[src/rtl/line_seq_pkg.sv]
// Shared types and constants for the line scan sequencer.
//   - seq_state_e : sequencer states
//   - LINE_W      : width of the line counter / line index
//   - DEF_*       : default frame timing
//   - timer_width : bits needed by the shared interval timer
package line_seq_pkg;

  localparam int unsigned LINE_W = 12;

  localparam int unsigned DEF_ACTIVE_LINES = 480;
  localparam int unsigned DEF_HBLANK_CYC   = 16;
  localparam int unsigned DEF_VBLANK_CYC   = 1024;
  localparam int unsigned DEF_MAX_LINE_CYC = 4200;
  localparam int unsigned DEF_CONTINUOUS   = 1;

  typedef enum logic [1:0] {
    ST_IDLE   = 2'd0,
    ST_ACTIVE = 2'd1,
    ST_HBLANK = 2'd2,
    ST_VBLANK = 2'd3
  } seq_state_e;

  // Timer must count 0..max(h, v, m)-1.
  function automatic int unsigned timer_width(input int unsigned h,
                                              input int unsigned v,
                                              input int unsigned m);
    int unsigned mx;
    mx = (h > v) ? h : v;
    mx = (m > mx) ? m : mx;
    return (mx < 32'd2) ? 32'd1 : $clog2(mx);
  endfunction

endpackage

[src/rtl/line_scan_sequencer_if.sv]
// Control/status bundle between the line scan sequencer and its environment.
//   start, stop, test_mode : frame control requests
//   end_line               : end-of-line pulse from the 12-bit line counter
//   cnt_enb, cnt_test      : drive to the line counter
//   line_idx, hblank, vblank, busy, frame_done, err : sequencer status
// slave  = sequencer side, master = controller/counter side.
interface line_scan_sequencer_if;
  import line_seq_pkg::*;

  logic              start;
  logic              stop;
  logic              test_mode;
  logic              end_line;
  logic              cnt_enb;
  logic              cnt_test;
  logic [LINE_W-1:0] line_idx;
  logic              hblank;
  logic              vblank;
  logic              busy;
  logic              frame_done;
  logic              err;

  modport slave (
    input  start, stop, test_mode, end_line,
    output cnt_enb, cnt_test, line_idx, hblank, vblank, busy, frame_done, err
  );

  modport master (
    output start, stop, test_mode, end_line,
    input  cnt_enb, cnt_test, line_idx, hblank, vblank, busy, frame_done, err
  );

endinterface

[src/rtl/seq_timer.sv]
// Loadable up-counter shared by the blanking and watchdog intervals.
//   clk, rst      : clock, async active-high reset
//   clr_i         : synchronous clear (highest priority)
//   load_i        : load load_val_i
//   en_i          : increment by one
//   limit_i       : runtime terminal value
//   cnt_o         : current count (registered)
//   at_limit_c_o  : combinational cnt_o == limit_i
module seq_timer #(
  parameter int unsigned W = 8
) (
  input  logic         clk,
  input  logic         rst,
  input  logic         clr_i,
  input  logic         load_i,
  input  logic [W-1:0] load_val_i,
  input  logic         en_i,
  input  logic [W-1:0] limit_i,
  output logic [W-1:0] cnt_o,
  output logic         at_limit_c_o
);

  logic [W-1:0] cnt_q, cnt_d;

  // Next count: clear beats load beats increment.
  always_comb begin
    cnt_d = cnt_q;
    if (clr_i) begin
      cnt_d = '0;
    end else if (load_i) begin
      cnt_d = load_val_i;
    end else if (en_i) begin
      cnt_d = cnt_q + W'(1);
    end
  end

  always_ff @(posedge clk or posedge rst) begin
    if (rst) begin
      cnt_q <= '0;
    end else begin
      cnt_q <= cnt_d;
    end
  end

  assign cnt_o        = cnt_q;
  assign at_limit_c_o = (cnt_q == limit_i);

endmodule

[src/rtl/line_scan_sequencer.sv]
// Frame sequencer for the 12-bit line counter: enables the counter per
// active line, inserts horizontal/vertical blanking, reports frame
// completion and trips a watchdog when end_line never arrives.
//   clk, rst : clock, async active-high reset
//   bus      : slave side of line_scan_sequencer_if (all outputs registered)
module line_scan_sequencer
  import line_seq_pkg::*;
#(
  parameter int unsigned ACTIVE_LINES = DEF_ACTIVE_LINES,
  parameter int unsigned HBLANK_CYC   = DEF_HBLANK_CYC,
  parameter int unsigned VBLANK_CYC   = DEF_VBLANK_CYC,
  parameter int unsigned MAX_LINE_CYC = DEF_MAX_LINE_CYC,
  parameter int unsigned CONTINUOUS   = DEF_CONTINUOUS
) (
  input  logic                  clk,
  input  logic                  rst,
  line_scan_sequencer_if.slave  bus
);

  localparam int unsigned TMR_W = timer_width(HBLANK_CYC, VBLANK_CYC, MAX_LINE_CYC);

  localparam logic [LINE_W-1:0] LAST_LINE = LINE_W'(ACTIVE_LINES - 32'd1);
  localparam logic [TMR_W-1:0]  HB_LIM    = TMR_W'(HBLANK_CYC - 32'd1);
  localparam logic [TMR_W-1:0]  VB_LIM    = TMR_W'(VBLANK_CYC - 32'd1);
  localparam logic [TMR_W-1:0]  WD_LIM    = TMR_W'(MAX_LINE_CYC - 32'd1);
  // Count one before the last VBLANK cycle, so frame_done lands on the last one.
  localparam logic [TMR_W-1:0]  VB_PRE    =
    TMR_W'((VBLANK_CYC >= 32'd2) ? (VBLANK_CYC - 32'd2) : 32'd0);
  localparam bit                VB_ONE    = (VBLANK_CYC == 32'd1);
  localparam bit                ONE_SHOT  = (CONTINUOUS == 32'd0);

  seq_state_e        state_q, state_d;
  logic              cnt_enb_q, cnt_enb_d;
  logic              cnt_test_q, cnt_test_d;
  logic [LINE_W-1:0] line_idx_q, line_idx_d;
  logic              hblank_q, hblank_d;
  logic              vblank_q, vblank_d;
  logic              busy_q, busy_d;
  logic              frame_done_q, frame_done_d;
  logic              err_q, err_d;
  logic              stop_pend_q, stop_pend_d;

  logic              tmr_clr, tmr_en;
  logic [TMR_W-1:0]  tmr_limit, tmr_cnt;
  logic              tmr_at_limit;

  // One timer serves all intervals; the FSM picks the limit per state.
  seq_timer #(.W(TMR_W)) u_timer (
    .clk          (clk),
    .rst          (rst),
    .clr_i        (tmr_clr),
    .load_i       (1'b0),
    .load_val_i   ({TMR_W{1'b0}}),
    .en_i         (tmr_en),
    .limit_i      (tmr_limit),
    .cnt_o        (tmr_cnt),
    .at_limit_c_o (tmr_at_limit)
  );

  // Next-state and next-output logic.
  always_comb begin
    state_d      = state_q;
    cnt_enb_d    = 1'b0;
    cnt_test_d   = cnt_test_q;
    line_idx_d   = line_idx_q;
    hblank_d     = 1'b0;
    vblank_d     = 1'b0;
    busy_d       = 1'b0;
    frame_done_d = 1'b0;
    err_d        = err_q;
    stop_pend_d  = stop_pend_q;
    tmr_clr      = 1'b0;
    tmr_en       = 1'b0;
    tmr_limit    = '0;

    unique case (state_q)
      ST_IDLE: begin
        if (bus.start) begin
          state_d     = ST_ACTIVE;
          cnt_test_d  = bus.test_mode;
          line_idx_d  = '0;
          err_d       = 1'b0;
          stop_pend_d = bus.stop;
          tmr_clr     = 1'b1;
          cnt_enb_d   = 1'b1;
          busy_d      = 1'b1;
        end
      end

      ST_ACTIVE: begin
        tmr_limit = WD_LIM;
        tmr_en    = 1'b1;
        if (bus.stop) stop_pend_d = 1'b1;
        // end_line takes priority over a coincident watchdog expiry.
        if (bus.end_line) begin
          tmr_clr = 1'b1;
          busy_d  = 1'b1;
          if (line_idx_q == LAST_LINE) begin
            state_d      = ST_VBLANK;
            vblank_d     = 1'b1;
            frame_done_d = VB_ONE;
          end else begin
            state_d  = ST_HBLANK;
            hblank_d = 1'b1;
          end
        end else if (tmr_at_limit) begin
          state_d     = ST_IDLE;
          err_d       = 1'b1;
          stop_pend_d = 1'b0;
        end else begin
          cnt_enb_d = 1'b1;
          busy_d    = 1'b1;
        end
      end

      ST_HBLANK: begin
        tmr_limit = HB_LIM;
        tmr_en    = 1'b1;
        busy_d    = 1'b1;
        if (bus.stop) stop_pend_d = 1'b1;
        if (tmr_at_limit) begin
          state_d    = ST_ACTIVE;
          line_idx_d = line_idx_q + LINE_W'(1);
          tmr_clr    = 1'b1;
          cnt_enb_d  = 1'b1;
        end else begin
          hblank_d = 1'b1;
        end
      end

      ST_VBLANK: begin
        tmr_limit = VB_LIM;
        tmr_en    = 1'b1;
        if (bus.stop) stop_pend_d = 1'b1;
        if (tmr_at_limit) begin
          // A stop seen in the final cycle still ends the run here.
          if (stop_pend_q || bus.stop || ONE_SHOT) begin
            state_d     = ST_IDLE;
            stop_pend_d = 1'b0;
          end else begin
            state_d    = ST_ACTIVE;
            line_idx_d = '0;
            cnt_test_d = bus.test_mode;
            tmr_clr    = 1'b1;
            cnt_enb_d  = 1'b1;
            busy_d     = 1'b1;
          end
        end else begin
          vblank_d     = 1'b1;
          busy_d       = 1'b1;
          frame_done_d = !VB_ONE && (tmr_cnt == VB_PRE);
        end
      end

      default: begin
        state_d = ST_IDLE;
      end
    endcase
  end

  always_ff @(posedge clk or posedge rst) begin
    if (rst) begin
      state_q      <= ST_IDLE;
      cnt_enb_q    <= 1'b0;
      cnt_test_q   <= 1'b0;
      line_idx_q   <= '0;
      hblank_q     <= 1'b0;
      vblank_q     <= 1'b0;
      busy_q       <= 1'b0;
      frame_done_q <= 1'b0;
      err_q        <= 1'b0;
      stop_pend_q  <= 1'b0;
    end else begin
      state_q      <= state_d;
      cnt_enb_q    <= cnt_enb_d;
      cnt_test_q   <= cnt_test_d;
      line_idx_q   <= line_idx_d;
      hblank_q     <= hblank_d;
      vblank_q     <= vblank_d;
      busy_q       <= busy_d;
      frame_done_q <= frame_done_d;
      err_q        <= err_d;
      stop_pend_q  <= stop_pend_d;
    end
  end

  assign bus.cnt_enb    = cnt_enb_q;
  assign bus.cnt_test   = cnt_test_q;
  assign bus.line_idx   = line_idx_q;
  assign bus.hblank     = hblank_q;
  assign bus.vblank     = vblank_q;
  assign bus.busy       = busy_q;
  assign bus.frame_done = frame_done_q;
  assign bus.err        = err_q;

endmodule

[src/flat_wrapper.sv]
// flat-port wrapper written by rule: the top's interface ports become plain ports
module line_scan_sequencer_flat import line_seq_pkg::*;
#(
  parameter int unsigned ACTIVE_LINES = DEF_ACTIVE_LINES,
  parameter int unsigned HBLANK_CYC   = DEF_HBLANK_CYC,
  parameter int unsigned VBLANK_CYC   = DEF_VBLANK_CYC,
  parameter int unsigned MAX_LINE_CYC = DEF_MAX_LINE_CYC,
  parameter int unsigned CONTINUOUS   = DEF_CONTINUOUS
)
  (clk, rst, bus_start, bus_stop, bus_test_mode, bus_end_line, bus_cnt_enb, bus_cnt_test, bus_line_idx, bus_hblank, bus_vblank, bus_busy, bus_frame_done, bus_err);
  line_scan_sequencer_if bus_i ();
  input  logic clk;
  input  logic rst;
  input wire logic [$bits(bus_i.start)-1:0] bus_start;
  input wire logic [$bits(bus_i.stop)-1:0] bus_stop;
  input wire logic [$bits(bus_i.test_mode)-1:0] bus_test_mode;
  input wire logic [$bits(bus_i.end_line)-1:0] bus_end_line;
  output wire logic [$bits(bus_i.cnt_enb)-1:0] bus_cnt_enb;
  output wire logic [$bits(bus_i.cnt_test)-1:0] bus_cnt_test;
  output wire logic [$bits(bus_i.line_idx)-1:0] bus_line_idx;
  output wire logic [$bits(bus_i.hblank)-1:0] bus_hblank;
  output wire logic [$bits(bus_i.vblank)-1:0] bus_vblank;
  output wire logic [$bits(bus_i.busy)-1:0] bus_busy;
  output wire logic [$bits(bus_i.frame_done)-1:0] bus_frame_done;
  output wire logic [$bits(bus_i.err)-1:0] bus_err;
  assign bus_i.start = bus_start;
  assign bus_i.stop = bus_stop;
  assign bus_i.test_mode = bus_test_mode;
  assign bus_i.end_line = bus_end_line;
  assign bus_cnt_enb = bus_i.cnt_enb;
  assign bus_cnt_test = bus_i.cnt_test;
  assign bus_line_idx = bus_i.line_idx;
  assign bus_hblank = bus_i.hblank;
  assign bus_vblank = bus_i.vblank;
  assign bus_busy = bus_i.busy;
  assign bus_frame_done = bus_i.frame_done;
  assign bus_err = bus_i.err;
  line_scan_sequencer #(.ACTIVE_LINES(ACTIVE_LINES), .HBLANK_CYC(HBLANK_CYC), .VBLANK_CYC(VBLANK_CYC), .MAX_LINE_CYC(MAX_LINE_CYC), .CONTINUOUS(CONTINUOUS)) u_core (.clk(clk), .rst(rst), .bus(bus_i));
endmodule
[config.mk]
export PLATFORM = ihp-sg13g2
export DESIGN_NAME = line_scan_sequencer_flat
export DESIGN_NICKNAME = d
export VERILOG_FILES = /design/src/rtl/line_seq_pkg.sv /design/src/rtl/line_scan_sequencer_if.sv /design/src/rtl/seq_timer.sv /design/src/rtl/line_scan_sequencer.sv /design/src/flat_wrapper.sv
export SDC_FILE = /design/constraint.sdc
export NUM_CORES = 1
export LEC_CHECK = 0
export BUFFER_PORTS_ARGS = -buffer_cell sg13g2_buf_4
export CORE_UTILIZATION = 37
export DETAILED_ROUTE_END_ITERATION = 10
export GPL_TIMING_DRIVEN = 0
export PLACE_DENSITY = 0.6
export SLEW_MARGIN = 30
export SYNTH_ARGS = -nofsm -noshare
export SYNTH_HDL_FRONTEND = slang
export SYNTH_SLANG_ARGS = --single-unit
[constraint.sdc]
create_clock -name clk -period 1.4 [get_ports clk]
set_input_delay 0.28 -clock clk [delete_from_list [all_inputs] [get_ports clk]]
set_output_delay 0.28 -clock clk [all_outputs]
set_load 0.05 [all_outputs]
==> out/qor.txt <==
Req. time, crit path: 1.51 ns
Synth cell types: 29
Top cell type by total area after synthesis: dfrbpq_1
Synthesized instance count: 219
Largest net degree at the start of global routing: 9
Final WS setup: -0.0405 ns
Leak: 309 nW
Initial antenna violation count: 0
Hpwl dp: 4.80 mm
WS Path Type: reg -> reg
TritonCTS Buffers: 9
Tapcell count: 0
Cts hold-fix bufs: 0
Setup violators final: 14
Crit end category: register
CTS tree: done
Max Root-Sink Buffers: 2
Total gr overflow: 0
Top sig layer: Metal4
Row cnt: 25
PD cells: 910 mW/mm2
Critical Path, Cell by Cell: buf_8 -> buf_16 -> nand4_1 -> buf_1 -> o21ai_1 -> and4_1 -> a21oi_2 -> buf_2 -> buf_8 -> or2_1 -> mux2_1
RSZ-0062 raised after global routing: true
Drt first pass iters: 4
Initial Utilization: 38.0%
Post-synthesis sequential area ratio: 49.7%
Period minus WS final: 1.44 ns
Core area: 0.00907 mm2
Synth Net Count: 225
Initial DRC count: 126
Clock slew at reported path FFs: 0.04 ns
Crit-path slowest cell: dfrbpq_2
Worst Skew: 0.00810 ns
Nets: 300
First-pass GRT wire length: 11.2 mm
Share of layout cells above drive strength 1: 25.9%
Crit Reg-Reg Startpoint: u_core.state_q[0]$_DFFE_PP0P_
Hold_sp: bus_test_mode
Drt via density: 6.25
I/O pin total: 25
Multi-input logic area: 0.00174 mm2
Crit path max fanout: 8
Yosys top cell area share: 49.7%
Placed cell area: 0.00388 mm2
Worst VDD drop: 6330 uV
Synth cell count leaders: dfrbpq_1 (35), nor2_1 (30), nand3_1 (21), o21ai_1 (21), nand2_1 (19)
Worst R2R End: u_core.bus.line_idx[0]$_DFFE_PP0P_
Hold depth: 3
DRC: 0
Most common cell on crit path: buf_8
HP Class: in -> reg
Status: finished, violations left
Clk Latency, worst-skew pair: 0.23 ns
Fill cells: 541
Final Total Pwr: 4.11 mW
Max-slew violations: 0
WL Metal4: 179 um
Max Cap Violations: 0
Vias in the first global route: 1834
Die area: 0.0173 mm2
DR WL Metal3: 3.19 mm
CTS H-tree lvls: 3
Critical Path Source Type: register
Die width: 132 um
Place WS: -0.432 ns
Synth top area cells: dfrbpq_1 (50%), nor2_1 (6.3%), nand3_1 (5.5%)
GRT Resource Usage Total: 5.75%
Synth warnings: 1
Register area: 0.00172 mm2
Antenna diodes: 0
Syn_area_per_cell: 15.7 um2
Count leader, synth: dfrbpq_1
Worst stage delay on the critical path: 0.21 ns
Slew margin rel.: 86.0%
Actual slew at the worst max-slew pin: 0.351 ns
Post-Syn Area: 0.00345 mm2
Hold EP: u_core.bus.cnt_test$_DFFE_PP0P_
Ys flop type: dfrbpq_1
Clk sinks: 35
Die height: 132 um
PortBufs: 24
Reg2Reg Depth: 11
Failing checks: negative setup slack
Fin. Hold Viols: 0
Fin util: 49.8%
Critical path arrival: 1.55 ns
Syn-to-layout area delta: 31.0%
F_max: 694 MHz
Post-Layout Inst Area: 0.00452 mm2
CTS root buf: buf_4
Wire length on Metal2: 3.75 mm
Max-fanout violation count: 0
Routability cong.: 0.455
Synth Register Bits: 35
Wirelength per Cell: 24.0 um
Total number of vias: 1855
Worst reg-to-reg setup slack: -0.04 ns
Period Utilization, post-route: 103%
Final WL: 7.12 mm
DRT antenna net count: 0
-- area by class of cell --
class                      instances  area share [%]
sequential                        35            38.0
buffer                             5            1.61
timing repair buffer              64            17.1
inverter                          11            1.33
clock buffer                       9            2.89
multi-input combinational        168            38.4
clock inverter                     5           0.602
-- worst max path at each step --
stage / from / end / slack (ns) / cells after the start
6_report: u_core.state_q[0]$_DFFE_PP0P_ / u_core.bus.line_idx[0]$_DFFE_PP0P_ / -0.04 / 11
5_1_grt: u_core.state_q[0]$_DFFE_PP0P_ / u_core.bus.line_idx[7]$_DFFE_PP0P_ / -0.12 / 10
4_1_cts: u_core.state_q[1]$_DFFE_PP0P_ / u_core.bus.line_idx[0]$_DFFE_PP0P_ / 0.02 / 10
3_5_place_dp: u_core.state_q[0]$_DFFE_PP0P_ / u_core.u_timer.cnt_o[5]$_DFFE_PP0P_ / -0.43 / 10
3_3_place_gp: u_core.state_q[0]$_DFFE_PP0P_ / u_core.bus.line_idx[7]$_DFFE_PP0P_ / -0.15 / 7
2_1_floorplan: u_core.bus.line_idx[0]$_DFFE_PP0P_ / u_core.bus.line_idx[11]$_DFFE_PP0P_ / 0.04 / 6
-- state kept, by name, summed over array words and instances, names as in the netlist --
signal                 flops
u_core.bus.busy            1
u_core.bus.cnt_enb         1
u_core.bus.cnt_test        1
u_core.bus.err             1
u_core.bus.frame_done      1
u_core.bus.hblank          1
u_core.bus.line_idx       12
u_core.bus.vblank          1
u_core.state_q             2
u_core.stop_pend_q         1
u_core.u_timer.cnt_o      13
-- critical path, delay by kind of cell, from the launching register on --
kind / cells / cell delay [ns]
AOI/OAI and AO/OA: 2 / 0.12
buffers and inverters: 5 / 0.42
DFF: 1 / 0.21
muxes: 1 / 0.12
and+or+nand+nor: 3 / 0.44
-- layer usage --
layer / vias up / track usage, %
Metal5: - / 0
Metal4: 0 / 0
Metal3: 32 / 8.79
Metal2: 876 / 15.0
Metal1: 947 / -
-- cell families after synthesis --
family | share of synthesized area [%]
flops | 49.7
simple gates | 29.7
xor+xnor | 5.89
compound gates | 10.7
mux | 0.526
buf+inv | 3.42
-- metrics by stage --
stage          std cells  hold slack (ns)  TNS, ns
6_report             297            0.233   -0.314
2_1_floorplan        219            0.299        0
4_1_cts              287            0.212        0
5_1_grt              297            0.227    -2.31
3_3_place_gp         243            0.287    -3.01
3_5_place_dp         255            0.288    -8.07
-- layout by cell type (no fill, tap or decap), drive strengths merged --
cell type | Yosys | final
a21o | 4 | 4
a21oi | 7 | 7
a221oi | 3 | 3
a22oi | 2 | 2
and2 | 5 | 5
and4 | 2 | 2
buf | 5 | 78
dfrbpq | 35 | 35
inv | 11 | 16
mux2 | 1 | 1
nand2 | 20 | 20
nand2b | 4 | 4
nand3 | 21 | 21
nand3b | 3 | 3
nand4 | 8 | 8
nor2 | 30 | 30
nor2b | 2 | 2
nor3 | 8 | 8
nor4 | 4 | 4
o21ai | 21 | 21
or2 | 7 | 7
or3 | 1 | 1
or4 | 1 | 1
xnor2 | 3 | 3
xor2 | 11 | 11
-- report_power, final --
group          total [mW]  internal (mW)  switching [mW]
combinational        1.68          0.720           0.963
clock               0.491          0.246           0.245
sequential           1.94           1.74           0.201
-- repair_timing --
item                                    4_1_cts  5_1_grt
resized for setup                            17       33
setup buffers                                18       12
endpoints found under the setup margin       32       32
pin swaps                                     6       20
hold endpoints to repair                      0        0
(Power assumes the default switching activity.)
